<file path="src/rtl/cdc_ctrl_pkg.sv">
// Shared types and constants for the source-side CDC handshake controller.
package cdc_ctrl_pkg;

  // Handshake phases of the source-side 4-phase req/ack sequence.
  typedef enum logic [1:0] {
    HS_IDLE   = 2'd0,
    HS_REQ_HI = 2'd1,
    HS_REQ_LO = 2'd2
  } hs_state_e;

  localparam int unsigned DEF_TIMEOUT_CYCLES = 1024;

  // Width of a counter that can reach 'cycles'; never below 1 bit so a
  // disabled timeout (cycles == 0) still yields a legal vector.
  function automatic int unsigned cnt_width(input int unsigned cycles);
    return (cycles == 0) ? 1 : $clog2(cycles + 1);
  endfunction

endpackage

</file>
<file path="src/rtl/sync_2dff.sv">
// Two-flop level synchronizer for a single asynchronous control bit.
// The output follows the input two destination-clock edges later.
module sync_2dff #(
  parameter bit SYNTHESIS = 1'b0
) (
  input  logic clk_i,
  input  logic rstn_i,
  input  logic d_i,
  output logic q_o
);

  logic [1:0] sync_q;
  logic [1:0] sync_d;

  // Shift the raw level into the two-stage chain.
  always_comb begin
    sync_d = {sync_q[0], d_i};
  end

  // Synchronizer registers, cleared by the synchronous active-low reset.
  always_ff @(posedge clk_i) begin
    if (!rstn_i) begin
      sync_q <= '0;
    end else begin
      sync_q <= sync_d;
    end
  end

  assign q_o = sync_q[1];

  // Simulation model: a level crossing the boundary must be held for at
  // least two samples, otherwise it could be lost in a metastable window.
  generate
    if (SYNTHESIS == 1'b0) begin : g_sim_model
      a_level_held : assert property (
        @(posedge clk_i) disable iff (!rstn_i) $changed(d_i) |=> $stable(d_i)
      );
    end
  endgenerate

endmodule

</file>
<file path="src/rtl/cdc_hs_src_ctrl.sv">
// Source-domain controller for a 4-phase req/ack CDC handshake.
// Handshake: a word is taken when valid_i & ready_o are both high at a clock
// edge; the word is then held on data_o while req_o is raised, req_o drops
// once the synchronized ack is seen high, and the block returns to idle when
// the synchronized ack falls again. Each phase is guarded by a timeout.
module cdc_hs_src_ctrl
  import cdc_ctrl_pkg::*;
#(
  parameter int unsigned DATA_W         = 8,
  parameter bit          SYNTHESIS      = 1'b0,
  parameter int unsigned TIMEOUT_CYCLES = DEF_TIMEOUT_CYCLES
) (
  input  logic              clk_i,
  input  logic              rstn_i,
  input  logic              valid_i,
  input  logic [DATA_W-1:0] data_i,
  output logic              ready_o,
  output logic              req_o,
  output logic [DATA_W-1:0] data_o,
  input  logic              ack_i,
  output logic              busy_o,
  output logic              done_o,
  output logic              timeout_o,
  output hs_state_e         dbg_state_o
);

  localparam int unsigned      CNT_W    = cnt_width(TIMEOUT_CYCLES);
  localparam bit               TMO_EN   = (TIMEOUT_CYCLES != 0);
  localparam logic [CNT_W-1:0] CNT_LAST = TMO_EN ? CNT_W'(TIMEOUT_CYCLES - 1) : '0;
  localparam logic [CNT_W-1:0] CNT_MAX  = '1;

  hs_state_e         state_q, state_d;
  logic [CNT_W-1:0]  cnt_q, cnt_d;
  logic              req_q, req_d;
  logic [DATA_W-1:0] data_q, data_d;
  logic              done_q, done_d;
  logic              tmo_q, tmo_d;
  logic              hi_tmo_q, hi_tmo_d;   // REQ_HI was left by timeout
  logic              ack_s;
  logic              tmo_hit;
  logic [CNT_W-1:0]  cnt_inc;

  sync_2dff #(
    .SYNTHESIS (SYNTHESIS)
  ) u_ack_sync (
    .clk_i  (clk_i),
    .rstn_i (rstn_i),
    .d_i    (ack_i),
    .q_o    (ack_s)
  );

  assign tmo_hit = TMO_EN && (cnt_q == CNT_LAST);
  assign cnt_inc = (cnt_q == CNT_MAX) ? cnt_q : cnt_q + CNT_W'(1);

  // Next-state, counter and output decode; ack beats timeout in both phases.
  always_comb begin
    state_d  = state_q;
    cnt_d    = cnt_q;
    req_d    = req_q;
    data_d   = data_q;
    done_d   = 1'b0;
    tmo_d    = 1'b0;
    hi_tmo_d = hi_tmo_q;
    unique case (state_q)
      HS_IDLE: begin
        if (valid_i && !ack_s) begin
          data_d   = data_i;
          req_d    = 1'b1;
          cnt_d    = '0;
          hi_tmo_d = 1'b0;
          state_d  = HS_REQ_HI;
        end
      end
      HS_REQ_HI: begin
        if (ack_s) begin
          req_d   = 1'b0;
          cnt_d   = '0;
          state_d = HS_REQ_LO;
        end else if (tmo_hit) begin
          req_d    = 1'b0;
          tmo_d    = 1'b1;
          cnt_d    = '0;
          hi_tmo_d = 1'b1;
          state_d  = HS_REQ_LO;
        end else begin
          cnt_d = cnt_inc;
        end
      end
      HS_REQ_LO: begin
        if (!ack_s) begin
          done_d  = !hi_tmo_q;
          state_d = HS_IDLE;
        end else if (tmo_hit) begin
          tmo_d   = 1'b1;
          state_d = HS_IDLE;
        end else begin
          cnt_d = cnt_inc;
        end
      end
      default: begin
        req_d   = 1'b0;
        state_d = HS_IDLE;
      end
    endcase
  end

  // State, counter and output registers with synchronous active-low reset.
  always_ff @(posedge clk_i) begin
    if (!rstn_i) begin
      state_q  <= HS_IDLE;
      cnt_q    <= '0;
      req_q    <= 1'b0;
      data_q   <= '0;
      done_q   <= 1'b0;
      tmo_q    <= 1'b0;
      hi_tmo_q <= 1'b0;
    end else begin
      state_q  <= state_d;
      cnt_q    <= cnt_d;
      req_q    <= req_d;
      data_q   <= data_d;
      done_q   <= done_d;
      tmo_q    <= tmo_d;
      hi_tmo_q <= hi_tmo_d;
    end
  end

  assign ready_o     = (state_q == HS_IDLE) && !ack_s;
  assign busy_o      = (state_q != HS_IDLE);
  assign req_o       = req_q;
  assign data_o      = data_q;
  assign done_o      = done_q;
  assign timeout_o   = tmo_q;
  assign dbg_state_o = state_q;

endmodule

</file>
<file path="config.mk">
export PLATFORM = asap7
export DESIGN_NAME = cdc_hs_src_ctrl
export DESIGN_NICKNAME = d
export VERILOG_FILES = /design/src/rtl/cdc_ctrl_pkg.sv /design/src/rtl/sync_2dff.sv /design/src/rtl/cdc_hs_src_ctrl.sv
export SDC_FILE = /design/constraint.sdc
export NUM_CORES = 1
export LEC_CHECK = 0
export ABC_AREA = 1
export BUFFER_PORTS_ARGS = -buffer_cell BUFx3_ASAP7_75t_R
export CAP_MARGIN = 20
export CORE_AREA = 1.2 1.2 9.2 9.4
export CORNER = BC
export CTS_CLUSTER_DIAMETER = 8
export DETAILED_ROUTE_END_ITERATION = 10
export DIE_AREA = 0 0 10.4 10.6
export SLEW_MARGIN = 20
export SYNTH_ARGS = -nofsm -noshare
export SYNTH_HDL_FRONTEND = slang
export SYNTH_SLANG_ARGS = --single-unit
</file>
<file path="constraint.sdc">
# times in ps, capacitances in fF
create_clock -name clk_i -period 278 [get_ports clk_i]
set_clock_uncertainty 10 [all_clocks]
set_input_delay 13.9 -clock clk_i [delete_from_list [all_inputs] [get_ports clk_i]]
set_output_delay 13.9 -clock clk_i [all_outputs]
set_load 10 [all_outputs]
</file>
# == Word level (Yosys, flattened, before mapping) ==
# Cells that the tools add are included.
# totals
latch_bits,0
romBits,0
memories,0
ramBits,0
word_cells,61
output_inout_bits,15
register_bits,27
# op_classes
bitwise_logic,2
mul,0
addsub,1
muxes,25
n_div,0
n_shift,0
order_cmp,0
n_eq_ne,11
n_reduce_logical,14
# ops
op,count
11-bit two-way mux,6
11-bit case mux with 3 select lines,1
11-bit by 1-bit adder with 11-bit output (second input constant),1
11-bit by 10-bit equality test with 1-bit output (second input constant),1
11-bit equality test (second input constant),1
2-bit two-way mux,5
1-bit two-way mux,9
2-bit inequality test (second input constant),4
4-bit AND reduction,2
2-bit case mux with 3 select lines,1
3-bit AND reduction,2
1-bit case mux with 2 select lines,2
2-bit nonzero test,2
3-bit by 2-bit inequality test with 1-bit output (second input constant),1
3-bit inequality test (second input constant),1
1-bit case mux with 3 select lines,1
3-bit nonzero test,1
3-bit OR reduction,1
2-bit by 1-bit equality test with 1-bit output (second input constant),1
2-bit equality test (second input constant),1
1-bit logical AND,2
1-bit logical NOT,2
2-bit logical NOT,1
2-bit by 1-bit inequality test with 1-bit output (second input constant),1
2 further kinds,3

# == Logic depth before layout (Yosys ltp) ==
# Gate-level depths: netlist of the first run.
# logic_depth
word_depth,5
depth_mapped,8
depth_no_buf,8

# == Modules after synthesis ==
# A second synthesis of the first run with hierarchy kept.
# hier_totals
cells_unflattened,179
area_unflattened_um2,21.520
# modules_own_cells
mod,area_per_inst_um2,cells_each,n_inst
cdc_hs_src_ctrl,20.543,173,1
sync_2dff,0.977,6,1

# == Worst setup path after synthesis of the first run ==
# Ideal clock, no wire load.
# synth_timing
path_type,reg-to-reg
from,register state_q[0] (netlist: dbg_state_o[0])
to,register data_q[0] (netlist: data_o[0])
arrival_time_ps,188.8
t_required_ps,252.9
stages_incl_launch_ff,6
slack_ps,64.1
setup_ps,15.1
cell_sequence,DFFHQNx1 AND2x2 INVx1 NOR2x1 INVx2 OA21x2
# synth_via
elab_chain_len,2
# synth_lines
element,line,source
"start, declared",cdc_hs_src_ctrl.sv:32,"hs_state_e state_q, state_d;"
"start signal, assigned",cdc_hs_src_ctrl.sv:118,state_q <= state_d;
2-bit logical NOT,cdc_hs_src_ctrl.sv:64,unique case (state_q)
2-bit AND reduction (no source line),--,
"end signal, assigned",cdc_hs_src_ctrl.sv:121,data_q <= data_d;
"end, declared",cdc_hs_src_ctrl.sv:35,"logic [DATA_W-1:0] data_q, data_d;"
# Every way passes these cells.
# A chain may end at the register's enable or synchronous reset.

# == Worst setup path after layout of the first run ==
# layout_timing
from,register cnt_q[1]
to,register cnt_q[3]
# layout_via
elab_chain_len,5
word_cells_on_any_way,11
# layout_lines
element,line,source
"start, declared",cdc_hs_src_ctrl.sv:33,"logic [CNT_W-1:0] cnt_q, cnt_d;"
"start signal, assigned",cdc_hs_src_ctrl.sv:119,cnt_q <= cnt_d;
11-bit by 1-bit adder with 11-bit output or 11-bit equality test (tied branches),cdc_hs_src_ctrl.sv:53,assign cnt_inc = (cnt_q == CNT_MAX) ? cnt_q : cnt_q + CNT_W'(1);
11-bit two-way mux,cdc_hs_src_ctrl.sv:53,
"11-bit two-way mux, on equally long branches","cdc_hs_src_ctrl.sv:93, cdc_hs_src_ctrl.sv:79",
"11-bit two-way mux, on equally long branches","cdc_hs_src_ctrl.sv:90, cdc_hs_src_ctrl.sv:75",
11-bit case mux with 3 select lines,cdc_hs_src_ctrl.sv:64,
# Several ways; a longest one is shown, not always the timed one. The select of a mux whose other input is x is not followed.

==> results of run 1 <==
worst max-delay path by stage:
stage                                            from                endpoint  depth (start not counted)
after global placement          cnt_q[1]$_SDFFE_PN0P_   cnt_q[1]$_SDFFE_PN0P_                          8
after floorplan           dbg_state_o[0]$_SDFFE_PN0P_  data_o[0]$_SDFFE_PN0P_                          5
after detailed placement        cnt_q[1]$_SDFFE_PN0P_   cnt_q[1]$_SDFFE_PN0P_                          8
final                           cnt_q[1]$_SDFFE_PN0P_   cnt_q[3]$_SDFFE_PN0P_                          8
after global routing            cnt_q[1]$_SDFFE_PN0P_   cnt_q[3]$_SDFFE_PN0P_                          8
after CTS                       cnt_q[1]$_SDFFE_PN0P_   cnt_q[3]$_SDFFE_PN0P_                          8
synthesized netlist by cell type, types with 2 or more instances:
library cell and count:
INVx1 31, DFFHQNx1 27, NAND2x2 3, OR2x2 2, AOI21x1 16, NOR2x2 8
BUFx2 2, OA21x2 22, AO21x1 3, XOR2x2 2, NAND2x1 16, OAI21x1 7
AND3x1 7, NOR2x1 14, INVx2 3, AND2x2 4, NAND3x1 3
state kept, by name (all words and copies together) (netlist names):
register           flops
cnt_q                 11
data_o                 8
dbg_state_o            2
done_o                 1
hi_tmo_q               1
req_o                  1
timeout_o              1
u_ack_sync.sync_q      2
metal layers:
layer | up-vias | wire, um | global-route usage, %
M1 | 659 | - | -
M2 | 787 | 163 | 10.15
M3 | 55 | 184 | 9.153
M4 | 22 | 21 | 1.155
M5 | 0 | 19 | 1.793
M6 | 0 | 0 | 0
M7 | - | 0 | 0
worst max-delay path, stage by stage (launching register included):
cell      delay, ps
DFFHQNx1         54
NOR2x2           20
NAND2x2          20
NOR2x2           22
NAND2x2          18
OAI21x1          25
NOR2x2           14
AOI21x1          12
NOR2x2            8
power by group through the flow:
| stage | clock, mW | sequential (mW) | combinational, mW |
|---|---|---|---|
| finish | 0.0858 | 0.165 | 0.135 |
| CTS | 0.0874 | 0.165 | 0.136 |
| detailed placement | 0 | 0.171 | 0.124 |
| floorplan | 0 | 0.170 | 0.0983 |
| global route | 0.0905 | 0.166 | 0.141 |
| global placement | 0 | 0.171 | 0.124 |
logic make-up (layout without fill, tap and decap cells):
logic type,after synthesis,in the layout,synth area share (%)
buf+inv,37,94,8.125
flops,27,27,36.56
simple gates,60,60,29.72
compound gates,48,48,24.10
xor+xnor,2,2,1.490
per-stage QoR:
| stage | std cells | hold WS (ps) |
|---|---|---|
| after floorplan | 174 | 6.053 |
| final | 289 | 0.6487 |
| after detailed placement | 256 | 16.98 |
| after global placement | 256 | 16.90 |
| after global routing | 289 | 1.454 |
| after CTS | 288 | 0.3272 |
cell type report:
type,instances,area [um^2]
Fill cell,351,34.23
Multi-Input combinational cell,110,11.91
Sequential cell,27,7.873
Timing Repair Buffer,55,4.389
Tap cell,58,1.691
Inverter,35,1.604
Clock buffer,4,0.4520
==> results.json, run 1 <==
{
  "grt_pass1_vias": 1525,
  "port-buffer-count": 26,
  "period_needed_ps": 214.5,
  "relSlewSlack_pct": 76.10,
  "row_count": 29,
  "syn2layout_area_growth_pct": 29.65,
  "cp.arrival_ps": 234,
  "clkTransAtPathRegs_ps": 36,
  "wl_per_cell_um": 1.346,
  "h-tree-depth": 1,
  "coreArea_um2": 62.15,
  "post-dp-hpwl_um": 285.5,
  "grt_max_degree": 18,
  "p_clk_share_pct": 22.2,
  "drv_cap": 0,
  "fin_crit_sh_pct": 77.16,
  "regToRegEndpoint": "cnt_q[3]$_SDFFE_PN0P_",
  "dieArea_um2": 110.2,
  "final_nets": 244,
  "place_ws_ps": 63.90,
  "ir_drop_v": 0.003221,
  "cts-root-buf": "BUFx2",
  "finalPower_uw": 386.2,
  "cp.required_ps": 297,
  "cts_tree": "done",
  "holdPathStages": 3,
  "postCtsSetupRepairBufs": 0,
  "cts.sinks": 27,
  "cts_inserted_buffers": 3,
  "worstPathMaxFanout": 7,
  "worstHoldPathType": "input port to flip-flop",
  "synth_warnings": 1,
  "pwr_density_cell_nw_per_um2": 13830,
  "ys_seq_area_share_pct": 36.56,
  "synthDominantCellAreaShare_pct": 36.56,
  "synthCells": 174,
  "r2r-start": "cnt_q[1]$_SDFFE_PN0P_",
  "cts_resized": 0,
  "start_util_pct": 34.65,
  "synth.area.top_cells": "DFFHQNx1 (37%), OA21x2 (10%), AOI21x1 (8.7%)",
  "synthArstFlopShare_pct": 0,
  "start_kind": "flip-flop",
  "die_y_um": 10.60,
  "layout_setup_ws_ps": 63.49,
  "io_pins": 27,
  "setup_tns_ps": 0,
  "place_congestion": 0.5220,
  "final_common_cell": "BUFx2",
  "viasPerCell": 5.270,
  "antenna_cells": 0,
  "cts_buffer_depth": 2,
  "r2r_setup_slack_ps": 63,
  "final_cell_mix": "BUFx2 (32), INVx1 (31), DFFHQNx1 (27)",
  "place_area_um2": 25.35,
  "hp-start": "rstn_i",
  "synth_top_cell_by_area": "DFFHQNx1",
  "drt_pass1_iterations": 3,
  "layout-drive-gt1-share_pct": 45.45,
  "power_leakage_nw": 16.47,
  "p_sw_uw": 137.4,
  "tightest_slew_ps": 76.47,
  "rsz0062_at_grt": "false",
  "drt_iter0_markers": 17,
  "ys_types": 21,
  "hold_viol_final": 0,
  "ant_nets": 0,
  "grt_pass1_wl_um": 669,
  "sw_frac_of_total_pct": 35.57,
  "min_to": "hi_tmo_q$_SDFFE_PN0P_",
  "ctsHoldBuffers": 28,
  "synth_seq_cells": 27,
  "grt-ovfl-total": 0,
  "dieWidth_um": 10.40,
  "stdcell_area_um2": 27.92,
  "syn_nets": 186,
  "critical_path_class": "flip-flop to flip-flop",
  "seq_power_share_pct": 42.7,
  "grt_util_all_layers_pct": 4.583,
  "synth-main-ff-cell": "DFFHQNx1",
  "final_max_slew_viol_count": 0,
  "final_core_util_pct": 44.92,
  "vias": 1523,
  "netlist_area_um2": 21.54,
  "p_int_uw": 248.8,
  "drc_errors": 0,
  "cp-end-kind": "flip-flop",
  "comb_power_share_pct": 35.0,
  "ff2ff_path_depth": 8,
  "insertion_delay_ps": 39,
  "finalSetupViolCount": 0,
  "status": "finished clean",
  "syn_avg_cell_area_um2": 0.1238,
  "fmax_mhz": 4662,
  "routed_wl_um": 389
}
Note: power is estimated with default switching activity, not from simulation.
==> inputs of run 2 (changes only) <==
Clock period 278 ps to 225 ps, I/O delays scaled along.
==> results.json, run 2 (synthesis gave the netlist of run 1 again) <==
{
  "status": "finished clean",
  "place_ws_ps": 11.04,
  "drt_pass1_iterations": 2,
  "top_register": "cnt_q",
  "pwr_density_cell_nw_per_um2": 16470,
  "finalPower_uw": 466.3,
  "largest_reg_flops": 11,
  "drv_cap": 0,
  "tightest_slew_ps": 58.77,
  "worstPathMaxFanout": 7,
  "holdPathStages": 4,
  "comb_power_share_pct": 37.4,
  "power_leakage_nw": 16.89,
  "start_kind": "flip-flop",
  "dieArea_um2": 110.2,
  "ir_drop_v": 0.003921,
  "cts_inserted_buffers": 3,
  "antenna_cells": 0,
  "final_max_slew_viol_count": 0,
  "ant_nets": 0,
  "grt_pass1_wl_um": 679,
  "viasPerCell": 5.471,
  "fillers": 341,
  "post-dp-hpwl_um": 291.8,
  "vias": 1614,
  "finalSetupViolCount": 0,
  "holdWs_ps": 1.932,
  "seq_power_share_pct": 43.7,
  "hold_viol_final": 0,
  "fmax_mhz": 4687,
  "cp.arrival_ps": 238,
  "drt_iter0_markers": 13,
  "coreArea_um2": 62.15,
  "cts_tree": "done",
  "cp.required_ps": 249,
  "ff2ff_path_depth": 8,
  "rsz0062_at_grt": "false",
  "port-buffer-count": 26,
  "wl_per_cell_um": 1.373,
  "setup_tns_ps": 0,
  "grt_util_all_layers_pct": 4.693,
  "fin_crit_sh_pct": 94.82,
  "cts.sinks": 27,
  "h-tree-depth": 1,
  "p_int_uw": 287.3,
  "drc_errors": 0,
  "insertion_delay_ps": 40,
  "p_clk_share_pct": 18.9,
  "final_core_util_pct": 45.55,
  "row_count": 29,
  "postCtsSetupRepairBufs": 0,
  "final_nets": 250,
  "start_util_pct": 34.65,
  "cts_buffer_depth": 2,
  "grt-ovfl-total": 0,
  "syn2layout_area_growth_pct": 31.48,
  "cts-root-buf": "BUFx2",
  "relSlewSlack_pct": 81.64,
  "period_needed_ps": 213.3,
  "final_cell_mix": "BUFx2 (33), INVx1 (31), BUFx3 (31)",
  "place_congestion": 0.5255,
  "cp-end-kind": "flip-flop",
  "r2r_setup_slack_ps": 12,
  "layout-drive-gt1-share_pct": 46.84,
  "critical_path_class": "flip-flop to flip-flop",
  "layout_setup_ws_ps": 11.66,
  "grt_max_degree": 18,
  "grt_pass1_vias": 1540,
  "worstHoldPathType": "input port to flip-flop",
  "die_y_um": 10.60,
  "dieWidth_um": 10.40,
  "clkTransAtPathRegs_ps": 39,
  "routed_wl_um": 405,
  "p_sw_uw": 179.0,
  "final_common_cell": "BUFx2",
  "sw_frac_of_total_pct": 38.38,
  "io_pins": 27
}
-- run 2: worst max-delay path, stage by stage (launching register included) --
cell and delay [ps]:
DFFHQNx1 54, NOR2x2 20, NAND2x2 20, NOR2x2 22, NAND2x2 18, OAI21x1 25, OAI21x1 15, NAND2x1 12
NOR2x2 7
-- run 2: area by class of cell --
type / count / area (um^2) / area share, %
well taps: 58 / 1.691 / 5.973
clock buffers: 3 / 0.2187 / 0.7724
inverters: 35 / 1.604 / 5.664
clock inverters: 1 / 0.1166 / 0.4119
multi-input cells: 110 / 11.91 / 42.07
flip-flops and latches: 27 / 7.873 / 27.81
repair buffers: 61 / 4.899 / 17.30
-- run 2: worst paths after layout --
| path | endpoint | start |
|---|---|---|
| setup / recovery | cnt_q[1]$_SDFFE_PN0P_ | cnt_q[1]$_SDFFE_PN0P_ |
| hold / removal | cnt_q[8]$_SDFFE_PN0P_ | rstn_i |
| setup reg to reg | cnt_q[1]$_SDFFE_PN0P_ | cnt_q[1]$_SDFFE_PN0P_ |
| hold reg to reg | u_ack_sync.sync_q[1]$_SDFF_PN0_ | u_ack_sync.sync_q[0]$_SDFF_PN0_ |
-- run 2: layer usage --
layer	share of wire (%)	global-route usage (%)	wire length, um
M2	44	11.33	177
M3	45	8.446	182
M4	5.4	0.8300	22
M5	5.7	2.365	23
M6	0	0	0
M7	0	0	0
-- run 2: power groups by stage --
stage / Sequential (mW) / Clock, mW / Combinational, mW
6_report: 0.204 / 0.0880 / 0.175
5_1_grt: 0.205 / 0.0952 / 0.182
4_1_cts: 0.204 / 0.0909 / 0.175
3_5_place_dp: 0.211 / 0 / 0.160
3_3_place_gp: 0.210 / 0 / 0.160
2_1_floorplan: 0.210 / 0 / 0.122
-- run 2: metrics by stage --
step	instances	instance area, um^2
floorplan	174	21.53
global placement	261	25.79
detailed placement	261	25.79
CTS	295	28.31
global route	295	28.31
finish	295	28.31
-- run 2: repair_timing --
item / 4_1_cts / 5_1_grt
hold endpoints to repair: 22 / 0
hold buffers: 30 / 0
gates resized for setup: 0 / 0
==> inputs of run 3 (changes only) <==
Settings changed: BUFFER_PORTS_ARGS -buffer_cell BUFx3_ASAP7_75t_R to -buffer_cell BUFx2_ASAP7_75t_R.
==> results.json, run 3 (synthesis gave the netlist of run 1 again) <==
{
  "finalSetupViolCount": 0,
  "tightest_slew_ps": 58.15,
  "fillers": 339,
  "final_max_slew_viol_count": 0,
  "drt_pass1_iterations": 4,
  "largest_reg_flops": 11,
  "routed_wl_um": 391,
  "p_sw_uw": 178.4,
  "start_kind": "flip-flop",
  "hp-start": "rstn_i",
  "cpPeakStageDelay_ps": 54,
  "r2r_setup_slack_ps": 11,
  "dieWidth_um": 10.40,
  "rsz0062_at_grt": "false",
  "fin_crit_sh_pct": 94.90,
  "cts-root-buf": "BUFx2",
  "io_pins": 27,
  "top_register": "cnt_q",
  "start_util_pct": 34.65,
  "grt_pass1_wl_um": 669,
  "final_cell_mix": "BUFx2 (58), INVx1 (31), DFFHQNx1 (27)",
  "die_y_um": 10.60,
  "sw_frac_of_total_pct": 38.83,
  "drt_iter0_markers": 7,
  "critical_path_class": "flip-flop to flip-flop",
  "power_leakage_nw": 16.22,
  "multiInputGateArea_um2": 11.91,
  "grt_util_all_layers_pct": 4.615,
  "worstHoldPathType": "input port to flip-flop",
  "pwr_density_cell_nw_per_um2": 16490,
  "p_int_uw": 281.0,
  "drc_errors": 0,
  "dieArea_um2": 110.2,
  "wl_per_cell_um": 1.330,
  "syn2layout_area_growth_pct": 29.38,
  "cts_tree": "done",
  "crit_path_top_delay_cell": "DFFHQNx1",
  "coreArea_um2": 62.15,
  "hold_viol_final": 0,
  "cp_common_cell": "NOR2x2",
  "ir_drop_v": 0.003651,
  "seq_area_um2": 7.873,
  "cp-end-kind": "flip-flop",
  "grt_pass1_vias": 1548,
  "clkTransAtPathRegs_ps": 39,
  "worstPathMaxFanout": 7,
  "instances_no_fill": 294,
  "status": "finished clean",
  "cts_buffer_depth": 2,
  "viasPerCell": 5.286,
  "post-dp-hpwl_um": 286.8,
  "final_common_cell": "BUFx2",
  "place_congestion": 0.5276,
  "place_inst": 261,
  "cp.arrival_ps": 238,
  "grt-ovfl-total": 0,
  "seq_power_share_pct": 44.3,
  "insertion_delay_ps": 41,
  "ant_nets": 0,
  "fmax_mhz": 4683,
  "p_clk_share_pct": 19.3,
  "antenna_cells": 0,
  "cts.sinks": 27,
  "final_nets": 249,
  "cts_inserted_buffers": 3,
  "row_count": 29,
  "setup_tns_ps": 0,
  "holdPathStages": 3,
  "layout-drive-gt1-share_pct": 46.61,
  "drv_cap": 0,
  "r2r-start": "cnt_q[1]$_SDFFE_PN0P_",
  "h-tree-depth": 1,
  "regToRegEndpoint": "cnt_q[2]$_SDFFE_PN0P_",
  "vias": 1554,
  "comb_power_share_pct": 36.4,
  "ff2ff_path_depth": 8,
  "grt_max_degree": 18,
  "cp.required_ps": 249,
  "min_to": "cnt_q[0]$_SDFFE_PN0P_",
  "period_needed_ps": 213.5,
  "port-buffer-count": 26,
  "cp_cell_sequence": "NOR2x2 -> NAND2x2 -> NOR2x2 -> NAND2x2 -> OAI21x1 -> NOR2x2 -> AOI21x1 -> NOR2x2",
  "relSlewSlack_pct": 81.83
}
[run 3: cell types whose count changed in the layout (fill, tap and decap cells not counted)]
cell / before / now
BUFx3: 31 / 5
BUFx2: 33 / 58
[run 3: final cells by class]
class / count / share of cell area, %
Clock buffer: 3 / 0.7849
Sequential cell: 27 / 28.26
Clock inverter: 1 / 0.4186
Multi-Input combinational cell: 110 / 42.75
Timing Repair Buffer: 60 / 15.96
Inverter: 35 / 5.756
Tap cell: 58 / 6.070
[run 3: power groups by stage]
stage               sequential [mW]  combinational (mW)  clock [mW]
finish                        0.204               0.167      0.0887
global route                  0.205               0.174      0.0960
CTS                           0.204               0.168      0.0904
detailed placement            0.211               0.153           0
global placement              0.210               0.153           0
floorplan                     0.210               0.122           0
[run 3: worst max path at each step]
stage,from,end
3_5_place_dp,cnt_q[1]$_SDFFE_PN0P_,cnt_q[2]$_SDFFE_PN0P_
4_1_cts,cnt_q[1]$_SDFFE_PN0P_,cnt_q[2]$_SDFFE_PN0P_
6_report,cnt_q[1]$_SDFFE_PN0P_,cnt_q[2]$_SDFFE_PN0P_
2_1_floorplan,dbg_state_o[0]$_SDFFE_PN0P_,data_o[0]$_SDFFE_PN0P_
3_3_place_gp,cnt_q[1]$_SDFFE_PN0P_,cnt_q[1]$_SDFFE_PN0P_
5_1_grt,cnt_q[1]$_SDFFE_PN0P_,cnt_q[1]$_SDFFE_PN0P_
[run 3: metrics by stage]
| stage | instance area, um^2 | util [%] | total power, mW | hold WS [ps] | setup slack, ps |
|---|---|---|---|---|---|
| floorplan | 21.53 | - | 0.3317 | 3.403 | 11.08 |
| global placement | 25.41 | 40.89 | 0.3635 | 15.01 | 14.25 |
| detailed placement | 25.41 | 40.89 | 0.3632 | 15.08 | 11.62 |
| CTS | 27.86 | 44.83 | 0.4617 | 2.491 | 11.93 |
| global route | 27.86 | 44.83 | 0.4747 | 1.710 | 4.569 |
| finish | 27.86 | 44.83 | 0.4594 | 2.432 | 11.47 |
[run 3: worst max-delay path, delay by kind of cell (launching register included)]
family | cells | cell delay (ps)
AO/OA/AOI/OAI | 2 | 37
flip-flops | 1 | 54
AND/OR/NAND/NOR | 6 | 103
[run 3: timing repair]
| action | 4_1_cts | 5_1_grt |
|---|---|---|
| hold buffers | 29 | 0 |
| setup buffers | 0 | 0 |
| resized for setup | 0 | 0 |
| hold endpoints to repair | 16 | 0 |
[run 3: routing by layer]
layer	global-route usage (%)	wire length, um	share of wire, %	vias up
M1	-	-	-	669
M2	10.93	179	46	809
M3	8.305	173	44	54
M4	0.8661	15	3.8	22
M5	2.517	22	5.6	0
M6	0	0	0	0
M7	0	0	0	-
